===== src/rtl/chess_pkg.sv =====
// chess_pkg: piece codes, colour bits, RGB palette and 8x8 sprite art for the board renderer.
package chess_pkg;
  typedef enum logic [2:0] {
    P_NONE, P_PAWN, P_KNIGHT, P_BISHOP, P_ROOK, P_QUEEN, P_KING, P_OUT
  } piece_t;
  localparam logic COL_WHITE = 1'b0;
  localparam logic COL_BLACK = 1'b1;
  localparam logic [7:0] RGB_OUTSIDE  = 8'b000_000_00;
  localparam logic [7:0] RGB_DARK     = 8'b101_000_00;
  localparam logic [7:0] RGB_LIGHT    = 8'b111_110_10;
  localparam logic [7:0] RGB_BLACK_PC = 8'b010_010_01;
  localparam logic [7:0] RGB_WHITE_PC = 8'b110_110_10;
  localparam logic [7:0] RGB_CURSOR   = 8'b000_000_11;
  localparam logic [7:0] RGB_SELECTED = 8'b111_000_00;
  localparam logic [7:0] RGB_LASTMOVE = 8'b110_101_00;
  // Top art row is the most significant byte, leftmost art pixel is the byte MSB.
  localparam logic [63:0] SPR_PAWN   = 64'h00183C3C183C7E00;
  localparam logic [63:0] SPR_KNIGHT = 64'h00183C6C1C387C00;
  localparam logic [63:0] SPR_BISHOP = 64'h0018342C18183C00;
  localparam logic [63:0] SPR_ROOK   = 64'h005A7E3C3C3C7E00;
  localparam logic [63:0] SPR_QUEEN  = 64'h00995A3C3C3C7E00;
  localparam logic [63:0] SPR_KING   = 64'h00183C183C3C7E00;

  function automatic logic sprite_bit(input logic [2:0] piece, input logic [2:0] ar,
                                      input logic [2:0] ac);
    logic [63:0] s;
    s = (piece == P_PAWN)   ? SPR_PAWN   :
        (piece == P_KNIGHT) ? SPR_KNIGHT :
        (piece == P_BISHOP) ? SPR_BISHOP :
        (piece == P_ROOK)   ? SPR_ROOK   :
        (piece == P_QUEEN)  ? SPR_QUEEN  :
        (piece == P_KING)   ? SPR_KING   : 64'h0;
    return s[~{ar, ac}];
  endfunction
endpackage


===== src/rtl/vga_timing_gen.sv =====
// vga_timing_gen: parametrised H/V pixel counters with raw sync, active and end-of-frame flags.
module vga_timing_gen
  import chess_pkg::*;
#(
  parameter int   H_ACTIVE    = 640,
  parameter int   H_FP        = 16,
  parameter int   H_SYNC      = 96,
  parameter int   H_BP        = 48,
  parameter int   V_ACTIVE    = 480,
  parameter int   V_FP        = 10,
  parameter int   V_SYNC      = 2,
  parameter int   V_BP        = 33,
  parameter logic SYNC_ACTIVE = 1'b0,
  parameter int   XW          = 10,
  parameter int   YW          = 10
) (
  input  logic          CLK,
  input  logic          RESET,
  output logic [XW-1:0] x,
  output logic [YW-1:0] y,
  output logic          hsync,
  output logic          vsync,
  output logic          active,
  output logic          frame_last
);
  localparam int HT = H_ACTIVE + H_FP + H_SYNC + H_BP;
  localparam int VT = V_ACTIVE + V_FP + V_SYNC + V_BP;
  logic x_end, y_end;
  assign x_end = x == XW'(HT - 1);
  assign y_end = y == YW'(VT - 1);
  assign frame_last = x_end && y_end;
  assign active = (x < XW'(H_ACTIVE)) && (y < YW'(V_ACTIVE));
  assign hsync = ((x >= XW'(H_ACTIVE + H_FP)) && (x < XW'(H_ACTIVE + H_FP + H_SYNC))) ?
                 SYNC_ACTIVE : !SYNC_ACTIVE;
  assign vsync = ((y >= YW'(V_ACTIVE + V_FP)) && (y < YW'(V_ACTIVE + V_FP + V_SYNC))) ?
                 SYNC_ACTIVE : !SYNC_ACTIVE;

  always_ff @(posedge CLK or posedge RESET)
    if (RESET) begin
      x <= '0;
      y <= '0;
    end else begin
      x <= x_end ? '0 : x + 1'b1;
      if (x_end) y <= y_end ? '0 : y + 1'b1;
    end
endmodule


===== src/rtl/board_renderer_pipe.sv =====
// board_renderer_pipe: 3-stage pipelined 8x8 chess board VGA renderer with flip, last-move
// highlight and blinking cursor, drawing each frame from a shadow copy of the game state.
module board_renderer_pipe
  import chess_pkg::*;
#(
  parameter int   H_ACTIVE     = 640,
  parameter int   H_FP         = 16,
  parameter int   H_SYNC       = 96,
  parameter int   H_BP         = 48,
  parameter int   V_ACTIVE     = 480,
  parameter int   V_FP         = 10,
  parameter int   V_SYNC       = 2,
  parameter int   V_BP         = 33,
  parameter logic SYNC_ACTIVE  = 1'b0,
  parameter int   BOARD_X0     = 120,
  parameter int   BOARD_Y0     = 40,
  parameter int   SQ_SIZE      = 50,
  parameter int   BORDER       = 5,
  parameter int   ART_SCALE    = 5,
  parameter int   BLINK_FRAMES = 30
) (
  input  logic         CLK,
  input  logic         RESET,
  input  logic [255:0] BOARD,
  input  logic [5:0]   CURSOR_ADDR,
  input  logic [5:0]   SELECT_ADDR,
  input  logic         SELECT_EN,
  input  logic [5:0]   LAST_FROM,
  input  logic [5:0]   LAST_TO,
  input  logic         LAST_EN,
  input  logic         FLIP,
  output logic         HSYNC,
  output logic         VSYNC,
  output logic [2:0]   R,
  output logic [2:0]   G,
  output logic [1:0]   B,
  output logic         FRAME_START
);
  localparam int HT = H_ACTIVE + H_FP + H_SYNC + H_BP;
  localparam int VT = V_ACTIVE + V_FP + V_SYNC + V_BP;
  localparam int XW = $clog2(HT);
  localparam int YW = $clog2(VT);
  localparam int OW = $clog2(SQ_SIZE);
  localparam int AW = $clog2(ART_SCALE + 1);
  localparam int BW = $clog2(BLINK_FRAMES + 1);

  logic [XW-1:0] x;
  logic [YW-1:0] y;
  logic hs_raw, vs_raw, act_raw, frame_last;

  vga_timing_gen #(
    .H_ACTIVE(H_ACTIVE), .H_FP(H_FP), .H_SYNC(H_SYNC), .H_BP(H_BP),
    .V_ACTIVE(V_ACTIVE), .V_FP(V_FP), .V_SYNC(V_SYNC), .V_BP(V_BP),
    .SYNC_ACTIVE(SYNC_ACTIVE), .XW(XW), .YW(YW)
  ) u_timing (
    .CLK(CLK), .RESET(RESET), .x(x), .y(y), .hsync(hs_raw), .vsync(vs_raw),
    .active(act_raw), .frame_last(frame_last)
  );

  logic [255:0]  sh_board;
  logic [5:0]    sh_cur, sh_sel, sh_from, sh_to;
  logic          sh_sel_en, sh_last_en, sh_flip, blink, blink_wrap;
  logic [BW-1:0] blink_cnt;
  assign blink_wrap = blink_cnt == BW'(BLINK_FRAMES - 1);

  always_ff @(posedge CLK or posedge RESET)
    if (RESET) begin
      sh_board   <= '0;
      sh_cur     <= '0;
      sh_sel     <= '0;
      sh_from    <= '0;
      sh_to      <= '0;
      sh_sel_en  <= 1'b0;
      sh_last_en <= 1'b0;
      sh_flip    <= 1'b0;
      blink_cnt  <= '0;
      blink      <= 1'b0;
    end else if (frame_last) begin
      sh_board   <= BOARD;
      sh_cur     <= CURSOR_ADDR;
      sh_sel     <= SELECT_ADDR;
      sh_from    <= LAST_FROM;
      sh_to      <= LAST_TO;
      sh_sel_en  <= SELECT_EN;
      sh_last_en <= LAST_EN;
      sh_flip    <= FLIP;
      blink_cnt  <= blink_wrap ? '0 : blink_cnt + 1'b1;
      blink      <= blink ^ blink_wrap;
    end

  // S1: square/offset/art sub-counters step along with the pixel counters instead of dividing.
  logic [OW-1:0] ox, oy, ox_n, oy_n;
  logic [2:0]    cx, cy, cx_n, cy_n, ax, ay, ax_n, ay_n;
  logic [AW-1:0] sx, sy, sx_n, sy_n;
  logic          x0, xw, xa0, y0, yw, ya0;
  logic          s1_inb, s1_act, s1_hs, s1_vs, s1_fs;

  always_comb begin
    x0   = x == XW'(BOARD_X0);
    xw   = ox == OW'(SQ_SIZE - 1);
    ox_n = (x0 || xw) ? '0 : ox + 1'b1;
    cx_n = x0 ? '0 : cx + 3'(xw);
    xa0  = ox_n == OW'(BORDER);
    sx_n = (xa0 || sx == AW'(ART_SCALE - 1)) ? '0 : sx + 1'b1;
    ax_n = xa0 ? '0 : ax + 3'(sx == AW'(ART_SCALE - 1));
    y0   = y == YW'(BOARD_Y0);
    yw   = oy == OW'(SQ_SIZE - 1);
    oy_n = (y0 || yw) ? '0 : oy + 1'b1;
    cy_n = y0 ? '0 : cy + 3'(yw);
    ya0  = oy_n == OW'(BORDER);
    sy_n = (ya0 || sy == AW'(ART_SCALE - 1)) ? '0 : sy + 1'b1;
    ay_n = ya0 ? '0 : ay + 3'(sy == AW'(ART_SCALE - 1));
  end

  always_ff @(posedge CLK or posedge RESET)
    if (RESET) begin
      {ox, cx, ax, sx, oy, cy, ay, sy} <= '0;
      s1_inb <= 1'b0;
      s1_act <= 1'b0;
      s1_fs  <= 1'b0;
      s1_hs  <= !SYNC_ACTIVE;
      s1_vs  <= !SYNC_ACTIVE;
    end else begin
      ox <= ox_n;
      cx <= cx_n;
      ax <= ax_n;
      sx <= sx_n;
      if (x == '0) begin
        oy <= oy_n;
        cy <= cy_n;
        ay <= ay_n;
        sy <= sy_n;
      end
      s1_inb <= (x >= XW'(BOARD_X0)) && (x < XW'(BOARD_X0 + 8 * SQ_SIZE)) &&
                (y >= YW'(BOARD_Y0)) && (y < YW'(BOARD_Y0 + 8 * SQ_SIZE));
      s1_act <= act_raw;
      s1_fs  <= (x == '0) && (y == '0);
      s1_hs  <= hs_raw;
      s1_vs  <= vs_raw;
    end

  // S2: flip to board index, look up the square and sprite, precompute priority flags.
  logic [5:0] idx;
  logic [3:0] sq;
  logic s2_vis, s2_border, s2_cur, s2_sel, s2_last, s2_spr, s2_black, s2_out, s2_dark;
  logic s2_hs, s2_vs, s2_fs;

  always_comb begin
    idx = sh_flip ? {~cy, ~cx} : {cy, cx};
    sq  = sh_board[{idx, 2'b00} +: 4];
  end

  always_ff @(posedge CLK or posedge RESET)
    if (RESET) begin
      {s2_vis, s2_border, s2_cur, s2_sel, s2_last, s2_spr, s2_black, s2_out, s2_dark} <= '0;
      s2_fs <= 1'b0;
      s2_hs <= !SYNC_ACTIVE;
      s2_vs <= !SYNC_ACTIVE;
    end else begin
      s2_vis    <= s1_act && s1_inb;
      s2_border <= (ox < OW'(BORDER)) || (ox >= OW'(SQ_SIZE - BORDER)) ||
                   (oy < OW'(BORDER)) || (oy >= OW'(SQ_SIZE - BORDER));
      s2_cur    <= blink && (idx == sh_cur);
      s2_sel    <= sh_sel_en && (idx == sh_sel);
      s2_last   <= sh_last_en && ((idx == sh_from) || (idx == sh_to));
      s2_spr    <= sprite_bit(sq[2:0], ay, ax);
      s2_black  <= sq[3] == COL_BLACK;
      s2_out    <= sq[2:0] == P_OUT;
      s2_dark   <= cy[0] ^ cx[0];
      s2_fs     <= s1_fs;
      s2_hs     <= s1_hs;
      s2_vs     <= s1_vs;
    end

  // S3: colour priority mux.
  logic [7:0] sq_rgb, bord_rgb, int_rgb, rgb_n;

  always_comb begin
    sq_rgb   = s2_dark ? RGB_DARK : RGB_LIGHT;
    bord_rgb = s2_cur ? RGB_CURSOR : s2_sel ? RGB_SELECTED : s2_last ? RGB_LASTMOVE : sq_rgb;
    int_rgb  = s2_out ? RGB_OUTSIDE :
               s2_spr ? (s2_black ? RGB_BLACK_PC : RGB_WHITE_PC) :
               s2_last ? RGB_LASTMOVE : sq_rgb;
    rgb_n    = !s2_vis ? RGB_OUTSIDE : s2_border ? bord_rgb : int_rgb;
  end

  always_ff @(posedge CLK or posedge RESET)
    if (RESET) begin
      {R, G, B}   <= '0;
      FRAME_START <= 1'b0;
      HSYNC       <= !SYNC_ACTIVE;
      VSYNC       <= !SYNC_ACTIVE;
    end else begin
      {R, G, B}   <= rgb_n;
      FRAME_START <= s2_fs;
      HSYNC       <= s2_hs;
      VSYNC       <= s2_vs;
    end
endmodule


===== config.mk =====
export PLATFORM = asap7
export DESIGN_NAME = board_renderer_pipe
export DESIGN_NICKNAME = d
export VERILOG_FILES = /design/src/rtl/chess_pkg.sv /design/src/rtl/vga_timing_gen.sv /design/src/rtl/board_renderer_pipe.sv
export SDC_FILE = /design/constraint.sdc
export NUM_CORES = 1
export LEC_CHECK = 0
export ABC_AREA = 0
export BUFFER_PORTS_ARGS = -buffer_cell BUFx2_ASAP7_75t_R
export CORE_MARGIN = 1
export CORE_UTILIZATION = 30
export CORNER = TC
export CTS_CLUSTER_SIZE = 12
export DETAILED_ROUTE_END_ITERATION = 7
export SLEW_MARGIN = 0
export SYNTH_ARGS = -nofsm -noshare
export SYNTH_HDL_FRONTEND = slang
export SYNTH_SLANG_ARGS = --single-unit

===== constraint.sdc =====
# times in ps, capacitances in fF
create_clock -name CLK -period 4350 [get_ports CLK]
set_input_delay 870 -clock CLK [delete_from_list [all_inputs] [get_ports CLK]]
set_output_delay 870 -clock CLK [all_outputs]
set_load 5 [all_outputs]

### After elaboration in Yosys (flattened, before gate mapping)

Index checks and enable logic that the tools add are counted.

* output and inout port bits: 11
* bits of input ports: 285
* flip-flop bits (word level): 367
* logic and storage cells: 150

* shift operators: 1
* add/sub/neg operators: 11
* equal/unequal tests: 22
* reductions and logical operators: 22
* bitwise gates (word level): 5
* magnitude comparators: 15
* multiplexer cells: 31

Operators with widths (number)
* $mux 56: 5
* $shiftx 256x9->4: 1
* $mux 8: 7
* $mux 53: 1
* $lt 10x10->1 const B: 3
* $lt 10x9->1 const B: 3
* $eq 6x6->1: 4
* $add 10x1->10 const B: 2
* $eq 10x10->1 const B: 2
* $logic_not 10->1: 2
* $mux 10: 2
* $eq 3x3->1 const B: 6
* $mux 3: 6
* $mux 6: 3
* $mux 7: 2
* $add 3x1->3: 4
* $add 6x1->6 const B: 2
* $eq 6x3->1 const B: 2
* $eq 6x6->1 const B: 2
* $ge 6x6->1 const B: 2
* $logic_and 1x1->1: 12
* $lt 6x3->1 const B: 2
* $eq 10x6->1 const B: 1
* $eq 10x7->1 const B: 1
* other kinds (17): 30

### Depth between registers and ports, before layout

Gate-level depths: netlist of the first run.

* depth in word-level cells: 12
* depth in mapped cells: 14
* depth with buffers taken out: 11

### Cells and area by module

From an unflattened synthesis of the first run, not the netlist that was laid out.

* cell total of the unflattened synthesis: 2016
* area, all modules: 297.505 µm²

Modules (own cells, without submodules)
* board_renderer_pipe: seq. area each 131.541 µm², cells each 1889, area an instance 279.834 µm², times used 1
* vga_timing_gen: seq. area each 7.582 µm², cells each 127, area an instance 17.671 µm², times used 1

### Worst setup path after synthesis of the first run

OpenSTA, ideal clock, no wires.

* path kind: flip-flop to output port
* start point: register B[0]
* end point: output port B[0]
* setup slack: 3400.6 ps
* data required time: 3480.0 ps
* cell stages (with the launch flop): 2
* path buffers: 0
* data arrival time: 79.4 ps
* cells stage by stage: DFFASRHQNx1 -> INVx1

RTL lines
* start: declaration: RTL line board_renderer_pipe.sv:36 `output logic [1:0] B,`
* start signal: assignment: RTL line board_renderer_pipe.sv:194 `{R, G, B} <= rgb_n;`

No word-level cell between the ends.

==> out/results.tsv, run 1 <==
stage	metric	value	unit
run_status	status	completed	
global_routing	largest net degree at the start of global routing	135	
setup_path	WP data required	4461	ps
job	max_cap viols	0	
global_routing	M4 Use GR	1.97	%
setup_path	crit path kind	in -> async	
finish	commonest non-fill, non-tap cells in the layout	415 x NAND2x1, 367 x DFFASRHQNx1, 367 x TIEHIx1, 300 x OA21x2, 296 x BUFx2	
logic_synthesis	simple-gate share of the synthesized area	21.6	%
clocking	Num CTS Buffers	36	
logic_synthesis	Area contributors post-synth	DFFASRHQNx1 49%, NAND2x1 13%, OA21x2 11%, OA211x2 2.8%, AND2x2 2.6%	
sta	worst slew pin tran	294	ps
clocking	CTS tree	done	
drt	routed wire length	7520	µm
setup_path	Max FO, Critical Path	78	
floorplan	chip height	32.7	µm
finish	Layout area overhead	17.6	%
clocking	htree depth	2	
place	Final HPWL DP	5220	µm
global_routing	gr usage total	8.27	%
clocking	# Post-CTS Setup Buffers	0	
sta	clock skew	11.4	ps
clocking	cts hold-fix bufs	0	
sta	Final Slew Violations	0	
clocking	CTS Sinks	367	
drt	DR vias/cell	7.25	
logic_synthesis	sequential area share after synthesis	49.1	%
sta	Final setup viols	0	
logic_synthesis	syn avg cell area	0.152	µm²
clocking	Clock Latency Late Sink	97	ps
setup_path	Worst path depth	5	
clocking	Root Driver	BUFx8	
place	Port Buf Inserts	295	
logic_synthesis	post-synthesis adder-cell area fraction	0	%
drt	Vias	19929	
setup_path	critical-path cell list	BUFx2, INVx4, BUFx10, BUFx24, BUFx3	
setup_path	critical path arrival	1316	ps
power_and_ir_drop	Comb power frac	6.2	%
power_and_ir_drop	PwrDens	477	nW/µm²
logic_synthesis	post-synthesis compound-gate area fraction	20.8	%
drt	initial drt markers	402	
setup_path	Crit path buffers/inverters	5	
finish	Final Util	35.6	%
floorplan	starting density of the core	30.3	%
global_routing	first-pass GRT wire length	11000	µm
logic_synthesis	Synth Instances	1868	
place	Placer Congestion	0.549	
logic_synthesis	number of synthesized register bits	367	
power_and_ir_drop	Leakage	276	nW
global_routing	M3 usage	16.7	%
sta	f_max	830	MHz
power_and_ir_drop	Peak VDD IR	241	µV
sta	Final Hold Fails	0	
logic_synthesis	XOR/XNOR share of the synthesized area	3.41	%
drt	Pre-antenna DRT Iters	4	
drt	drt wl/cell	2.73	µm
logic_synthesis	number of synthesis warnings	1	
sta	max_slew headroom	8.18	%
sta	Setup TNS	0	ps
logic_synthesis	largest family of logic cells by synthesized area	simple AND/OR/NAND/NOR gates	
drt	# DRC	0	
sta	min Tclk post-route	1205	ps
logic_synthesis	Synth Cell Area	283	µm²
sta	RSZ-0062 raised after global routing	no	
power_and_ir_drop	Sw Share	29.0	%
setup_path	slowest stage delay, CP	97	ps
floorplan	Core Area	936	µm²
logic_synthesis	Yosys cell types	42	
clocking	CTS Buffer Depth	3	
drt	Post-DRT Antenna Nets	0	
worst_hold_path	Hold Crit Depth	1	
finish	fin nets	2749	
finish	Diodes inserted	0	
logic_synthesis	top cell type's share of synthesized area	49.1	%
clocking	Worst-path clk slew	12	ps
global_routing	gr busiest metal	M2	
setup_path	r2r worst-path depth	13	
clocking	Gates resized, CTS repair	0	
finish	share of layout cells above drive strength 1	38.3	%
sta	WHS	43.3	ps
setup_path	Crit-path slowest cell	BUFx3	
global_routing	vias in the first global route	18255	
finish	most common cell after layout, fill and taps aside	NAND2x1	
global_routing	M2 usage	20.1	%
worst_hold_path	Hold WC Path Type	reg -> reg	
floorplan	die area	1070	µm²
power_and_ir_drop	P_sw	0.0461	mW
floorplan	# rows	113	
power_and_ir_drop	Seq pwr share	34.9	%
logic_synthesis	Yosys top cell by area	DFFASRHQNx1	
sta	period utilisation layout	27.7	%
power_and_ir_drop	internal power	0.113	mW
global_routing	GR Overflow Total	0	
setup_path	Crit path max-delay family	buffers and inverters	
setup_path	startpoint types	input pin	
setup_path	Crit. End Element	async pin	
place	Placement Cell Area	321	µm²
finish	post-layout instance area	333	µm²
power_and_ir_drop	Clock power frac	58.9	%
floorplan	DIE WIDTH	32.7	µm
floorplan	I/O pin total	296	
-- cells by family (layout without fill, tap and decap cells) --
group	after synthesis	in the layout
other	1	367
and+or+nand+nor	683	683
xor gates and xnor gates	60	60
buffers and inverters	211	444
DFF	367	367
AOI/OAI and AO/OA	546	546
-- worst reg2reg max path: cells and delay by family (launching register included) --
family	cells	stage delay, ps
AOI/OAI and AO/OA	5	155
xor gates and xnor gates	1	87
buffers and inverters	2	199
DFF	1	119
and+or+nand+nor	5	242
-- registers in the layout (all words and copies together), names as in the netlist, 5 cells and up --
register,cells
ox,6
sh_sel,6
u_timing.y,10
blink_cnt,5
sh_cur,6
oy,6
sh_board,256
u_timing.x,10
sh_from,6
sh_to,6
-- final timing paths --
check                      slack [ps]    start            end
setup / recovery                 3145    RESET  sh_board[226]
max in group CLK                 3290    VSYNC          VSYNC
min in group asynchronous         809    RESET  sh_board[170]
setup reg to reg                 3525  sh_flip         s2_spr
hold reg to reg                    43    s1_fs          s2_fs
hold / removal                     43    s1_fs          s2_fs
-- cell usage after synthesis, drive strengths merged --
master     count
NAND2        415
AND5           7
OA21         300
NAND3          3
AO32           8
OR5            5
OA211         68
DFFASRHQN    367
AO21          81
XNOR2         41
OAI22          3
OR3           52
AOI21         16
OA22           1
TIEHI          1
NOR2          11
XOR2          19
INV           87
BUF          124
AO22           3
OAI21         32
AO211          2
AND2          90
OR4           17
AO31           2
OA31           2
AOI221         3
AOI22          1
AO33          16
OR2           44
AND4          14
AO221          8
AND3          25
-- power groups by stage --
stage               registers [mW]  logic, mW  clock network (mW)
finish                      0.0554    0.00985              0.0937
global route                0.0554     0.0106              0.0988
CTS                         0.0555    0.00972              0.0953
detailed placement          0.0566    0.00969                   0
global placement            0.0566    0.00969                   0
floorplan                   0.0567    0.00397                   0
-- metrics by stage --
step / power [mW] / std cells / worst slack, ps
floorplan: 0.0606 / 2234 / 2080
global route: 0.165 / 2750 / 3177
CTS: 0.161 / 2749 / 3237
detailed placement: 0.0663 / 2708 / 3140
global placement: 0.0663 / 2708 / 3142
finish: 0.159 / 2750 / 3145
-- metal layers --
layer	vias up	routed length, µm
M1	7105	-
M2	11395	2940
M3	1204	3670
M4	225	681
M5	0	221
M6	0	0
M7	-	0
-- cell type report --
| type | count | area [µm²] |
|---|---|---|
| clock buffers | 37 | 10.9 |
| clock inverters | 4 | 1.21 |
| fillers | 4279 | 603 |
| inverters | 87 | 3.85 |
| multi-input cells | 1289 | 130 |
| flip-flops and latches | 367 | 139 |
| well taps | 283 | 8.25 |
| tie cells | 367 | 16.1 |
| repair buffers | 316 | 24.0 |
No activity file was read; power rests on OpenSTA's default activity.
==> run 2, diff against run 1 <==
--- a/config.mk
+++ b/config.mk
@@ -5,7 +5,7 @@
 export SDC_FILE = /design/constraint.sdc
 export NUM_CORES = 1
 export LEC_CHECK = 0
-export ABC_AREA = 0
+export ABC_AREA = 1
 export BUFFER_PORTS_ARGS = -buffer_cell BUFx2_ASAP7_75t_R
 export CORE_MARGIN = 1
 export CORE_UTILIZATION = 30
==> constraint.sdc (replaced) <==
# times in ps, capacitances in fF
create_clock -name CLK -period 1118 [get_ports CLK]
set_input_delay 223.6 -clock CLK [delete_from_list [all_inputs] [get_ports CLK]]
set_output_delay 223.6 -clock CLK [all_outputs]
set_load 5 [all_outputs]
==> run 2 against run 1 <==
- combinational power rose to 3.7 times the previous value
- final area rose by 7.2%
- final cell count is 15% higher
- worst hold slack gained 1.6 ps
==> out/results.tsv, run 2 <==
stage	metric	value	unit
drt	Vias	22189	
clocking	htree depth	2	
setup_path	slowest stage delay, CP	118	ps
global_routing	largest net degree at the start of global routing	168	
drt	Pre-antenna DRT Iters	4	
sta	Final Hold Fails	0	
logic_synthesis	Post-synth top cells	367 x DFFASRHQNx1, 327 x AO21x1, 303 x INVx1, 278 x NOR2x1, 211 x AND3x1	
floorplan	starting density of the core	30.2	%
drt	drt wl/cell	2.61	µm
finish	fin nets	3145	
finish	post-layout instance area	357	µm²
global_routing	first-pass GRT wire length	12100	µm
floorplan	chip height	34.1	µm
finish	Top reg by flops	sh_board	
sta	worst slew pin tran	316	ps
global_routing	GR Overflow Total	0	
clocking	CTS tree	done	
setup_path	crit path kind	reg -> reg	
setup_path	Crit path max-delay family	compound AO/OA/AOI/OAI gates	
logic_synthesis	Primary FF master, synth	DFFASRHQNx1	
clocking	Gates resized, CTS repair	0	
clocking	Num CTS Buffers	36	
logic_synthesis	sequential area share after synthesis	45.1	%
floorplan	Core Area	1020	µm²
logic_synthesis	Yosys top cell by area	DFFASRHQNx1	
logic_synthesis	post-synthesis async set-or-reset flop share	100	%
floorplan	DIE WIDTH	34.1	µm
logic_synthesis	Area contributors post-synth	DFFASRHQNx1 45%, AO21x1 9.3%, NOR2x1 7.9%, AND3x1 6.0%, OAI21x1 4.9%	
drt	routed wire length	8250	µm
logic_synthesis	syn avg cell area	0.135	µm²
finish	register area	139	µm²
floorplan	# rows	118	
power_and_ir_drop	Peak VDD IR	1030	µV
clocking	CTS Sinks	367	
sta	period utilisation layout	64.0	%
setup_path	Max FO, Critical Path	44	
setup_path	critical path arrival	797	ps
clocking	CTS Buffer Depth	3	
finish	share of layout cells above drive strength 1	18.6	%
setup_path	Crit. End Element	flip-flop	
place	Placer Congestion	0.565	
sta	min Tclk post-route	716	ps
power_and_ir_drop	Leakage	290	nW
drt	# DRC	0	
logic_synthesis	number of synthesis warnings	1	
clocking	# Post-CTS Setup Buffers	0	
sta	Final setup viols	0	
finish	Layout fillers	5076	
setup_path	Crit path buffers/inverters	2	
drt	initial drt markers	601	
logic_synthesis	Yosys cell types	40	
finish	Layout area overhead	15.8	%
setup_path	WP data required	1200	ps
place	Port Buf Inserts	295	
power_and_ir_drop	PwrDens	1730	nW/µm²
logic_synthesis	top cell type's share of synthesized area	45.1	%
sta	clock skew	9.76	ps
finish	Regs by FF count	sh_board (256), u_timing.x (10), u_timing.y (10)	
clocking	Root Driver	BUFx8	
setup_path	startpoint types	flip-flop	
finish	Diodes inserted	0	
worst_hold_path	Hold WC Path Type	reg -> reg	
sta	Final Slew Violations	0	
sta	RSZ-0062 raised after global routing	no	
sta	f_max	1400	MHz
drt	Post-DRT Antenna Nets	0	
clocking	Clock Latency Late Sink	94	ps
logic_synthesis	Synth Instances	2285	
clocking	cts hold-fix bufs	0	
global_routing	vias in the first global route	19884	
drt	DR vias/cell	7.03	
logic_synthesis	Synth Cell Area	308	µm²
run_status	status	completed	
finish	Multi-input gate area	143	µm²
clocking	Worst-path clk slew	12	ps
finish	commonest non-fill, non-tap cells in the layout	367 x DFFASRHQNx1, 367 x TIEHIx1, 327 x AO21x1, 301 x INVx1, 295 x BUFx2	
finish	max FFs per register	256	
place	Final HPWL DP	5810	µm
sta	WHS	44.9	ps
setup_path	Crit-path slowest cell	XOR2x2	
floorplan	die area	1160	µm²
floorplan	I/O pin total	296	
place	Placement Cell Area	344	µm²
logic_synthesis	most frequent cell after synthesis	DFFASRHQNx1	
sta	max_slew headroom	1.19	%
logic_synthesis	number of synthesized register bits	367	
sta	Setup TNS	0	ps
global_routing	gr usage total	8.44	%
setup_path	critical-path cell list	XOR2x2, BUFx6f, NOR2x1, INVx1, AOI21x1, NAND2x1, AOI21x1, OAI21x1, AOI21x1, NOR2x2, AOI21x1, OAI21x1, NOR2x1, OAI21x1, NOR2x1, OAI21x1, NAND2x2	
job	max_cap viols	0	
run 2: through the flow:
stage	cells	total power, mW	utilization, %	setup WS, ps
2_1_floorplan	2651	0.235	-	192
3_3_place_gp	3115	0.256	33.7	429
3_5_place_dp	3115	0.257	33.7	422
4_1_cts	3155	0.625	34.9	418
5_1_grt	3158	0.641	35.0	370
6_report	3158	0.619	35.0	402
run 2: layer usage:
layer	track usage, %	vias up	wire [µm]
M7	0	-	0
M6	0	0	0
M5	2.00	0	313
M4	2.72	204	786
M3	15.9	1193	3760
M2	21.0	12595	3380
M1	-	8197	-
run 2: kinds of logic after synthesis:
group / count (synthesis) / synth area share (%)
AO/OA/AOI/OAI: 660 / 21.7
AND/OR/NAND/NOR: 763 / 22.5
flip-flops: 367 / 45.1
buffers and inverters: 453 / 8.55
XOR/XNOR: 41 / 2.13
other: 1 / 0.0142
run 2: final cells by class:
cell class                      instances  share of cell area (%)
Timing Repair Buffer                  319                    7.08
Tie cell                              367                    4.50
Sequential cell                       367                    39.0
Multi-Input combinational cell       1464                    40.0
Clock inverter                          3                   0.106
Clock buffer                           37                    3.12
Inverter                              305                    3.79
Tap cell                              296                    2.42
run 2: worst paths after layout:
kind	slack, ps	cells after the start	start	end
worst max-delay path	402	17	sh_flip	s2_spr
worst min-delay path	45	1	s2_fs	FRAME_START
worst max register to register	402	17	sh_flip	s2_spr
worst min register to register	45	1	s2_fs	FRAME_START
max in group asynchronous	751	3	RESET	sh_board[196]
min in group asynchronous	144	2	RESET	B[1]
run 2: report_power, final:
group	internal, mW	switching, mW
clock network	0.212	0.155
registers	0.216	0
logic	0.0139	0.0228
total	0.441	0.178
run 2: worst reg2reg max path: stages, from the launching register on:
cell         delay [ps]
DFFASRHQNx1          95
XOR2x2              119
BUFx6f               87
NOR2x1              105
INVx1                21
AOI21x1              15
NAND2x1              19
AOI21x1              15
OAI21x1              22
AOI21x1              22
NOR2x2               21
AOI21x1              44
OAI21x1              40
NOR2x1               19
OAI21x1              18
NOR2x1               14
OAI21x1              19
NAND2x2              10
==> run 3, diff against run 2 <==
==> constraint.sdc (replaced) <==
# times in ps, capacitances in fF
create_clock -name CLK -period 740 [get_ports CLK]
set_input_delay 148 -clock CLK [delete_from_list [all_inputs] [get_ports CLK]]
set_output_delay 148 -clock CLK [all_outputs]
set_load 5 [all_outputs]
==> run 3 against run 2 <==
- core utilization grew 0.14 points
- routed wire length shrank 0.57%
- non-clock buffer count increased by 15
- setup slack worse by 280 ps
- sequential power up 51%
- worst hold slack better by 1.3 ps
- clock-buffer cell count is 1 lower
- clock skew grew 3.5 ps
- via count grew 0.18%
- sequential cell count unchanged
- maximum frequency grew 15%
- critical endpoint unchanged
- critical path depth decreased by 1
==> out/results.tsv, run 3 (synthesis gave the netlist of run 2 again) <==
stage	metric	value	unit
run_status	status	completed	
global_routing	largest net degree at the start of global routing	131	
finish	Layout fillers	5023	
sta	period utilisation layout	84.0	%
power_and_ir_drop	Leakage	293	nW
finish	commonest non-fill, non-tap cells in the layout	367 x DFFASRHQNx1, 367 x TIEHIx1, 327 x AO21x1, 301 x INVx1, 295 x BUFx2	
clocking	CTS Sinks	367	
worst_hold_path	Hold WC Path Type	reg -> reg	
setup_path	startpoint types	flip-flop	
power_and_ir_drop	total power	0.934	mW
place	Placer Congestion	0.574	
finish	Layout area overhead	16.2	%
sta	Final setup viols	0	
sta	f_max	1610	MHz
clocking	Clock Latency Late Sink	98	ps
drt	# DRC	0	
drt	Vias	22230	
global_routing	gr usage total	8.36	%
sta	RSZ-0062 raised after global routing	no	
floorplan	# rows	118	
drt	DR vias/cell	7.01	
clocking	Root Driver	BUFx8	
clocking	Num CTS Buffers	36	
setup_path	Max FO, Critical Path	40	
drt	Pre-antenna DRT Iters	7	
clocking	CTS Buffer Depth	3	
finish	Regs by FF count	sh_board (256), u_timing.x (10), u_timing.y (10)	
sta	min Tclk post-route	621	ps
global_routing	first-pass GRT wire length	12100	µm
clocking	Worst-path clk slew	12	ps
finish	register area	139	µm²
finish	share of layout cells above drive strength 1	19.0	%
clocking	# Post-CTS Setup Buffers	0	
sta	Final Slew Violations	0	
floorplan	I/O pin total	296	
floorplan	die area	1160	µm²
finish	fin nets	3160	
floorplan	DIE WIDTH	34.1	µm
place	Port Buf Inserts	295	
drt	drt wl/cell	2.58	µm
setup_path	critical path arrival	690	ps
drt	Post-DRT Antenna Nets	0	
sta	worst slew pin tran	243	ps
drt	routed wire length	8200	µm
power_and_ir_drop	PwrDens	2600	nW/µm²
finish	Finished Layout Cells	3173	
job	max_cap viols	0	
floorplan	starting density of the core	30.2	%
drt	WL M3	3740	µm
power_and_ir_drop	Peak VDD IR	1410	µV
sta	Setup TNS	0	ps
drt	WL M2	3360	µm
finish	Top reg by flops	sh_board	
drt	initial drt markers	437	
finish	Multi-input gate area	143	µm²
finish	Diodes inserted	0	
sta	max_slew headroom	24.2	%
place	Final HPWL DP	6000	µm
setup_path	crit path kind	reg -> reg	
drt	M4 wire length	794	µm
floorplan	chip height	34.1	µm
sta	Final Hold Fails	0	
clocking	htree depth	2	
setup_path	Crit. End Element	flip-flop	
place	Inst Count DP	3131	
global_routing	vias in the first global route	19948	
setup_path	WP data required	808	ps
clocking	Gates resized, CTS repair	0	
floorplan	Core Area	1020	µm²
finish	Final Util	35.1	%
clocking	cts hold-fix bufs	0	
sta	clock skew	13.3	ps
finish	max FFs per register	256	
global_routing	GR Overflow Total	0	
clocking	CTS tree	done	
-- run 3: cell types whose count changed in the layout (fill, tap and decap cells not counted), sizes merged --
cell     previous run  this run
BUF               356       370
CKINVDC             0         1
-- run 3: metrics by stage --
stage	hold slack [ps]	setup WS, ps	area (µm²)
5_1_grt	48.1	95.5	359
4_1_cts	45.8	135	358
3_3_place_gp	47.5	145	346
3_5_place_dp	47.3	143	346
2_1_floorplan	46.6	121	325
6_report	46.2	119	359
-- run 3: path summary, 6_finish.rpt --
path | endpoint | start | slack, ps | cells past startpoint
worst max-delay path | s2_spr | sh_flip | 119 | 16
min in group asynchronous | FRAME_START | RESET | 64 | 2
max in group asynchronous | sh_board[98] | RESET | 446 | 4
worst min-delay path | s2_vis | s1_act | 46 | 1
worst min register to register | s2_vis | s1_act | 46 | 1
worst max register to register | s2_spr | sh_flip | 119 | 16
-- run 3: critical path: stages, from the launching register on --
cell and delay, ps:
DFFASRHQNx1 96, XOR2x2 94, BUFx6f 51, NOR2x1 26
OAI21x1 19, NOR2x1 18, OAI21x1 17, AOI21x1 21
OAI21x1 29, NAND2x2 19, AOI21x1 57, NOR3x1 28
NOR2x1 19, NOR3x1 17, NOR2x1 15, OAI21x1 14
NAND2x2 15
-- run 3: metal layers --
layer	vias to the layer above	track usage [%]	part of all wire (%)
M4	208	2.54	9.7
M1	8227	-	-
M5	2	1.88	3.7
M7	-	0	0
M3	1234	15.8	46
M6	0	0	0
M2	12559	20.9	41
-- run 3: cell type report --
type                       instances  area share [%]
clock buffer                      36            3.02
sequential                       367            38.8
tie                              367            4.48
tap                              296            2.41
timing repair buffer             334            7.39
multi-input combinational       1464            39.9
inverter                         305            3.79
clock inverter                     4           0.260
-- run 3: power breakdown --
group	switching, mW	internal (mW)	total [mW]
Clock	0.237	0.315	0.552
Combinational	0.0350	0.0212	0.0564
Sequential	0	0.326	0.326
Total	0.272	0.661	0.934
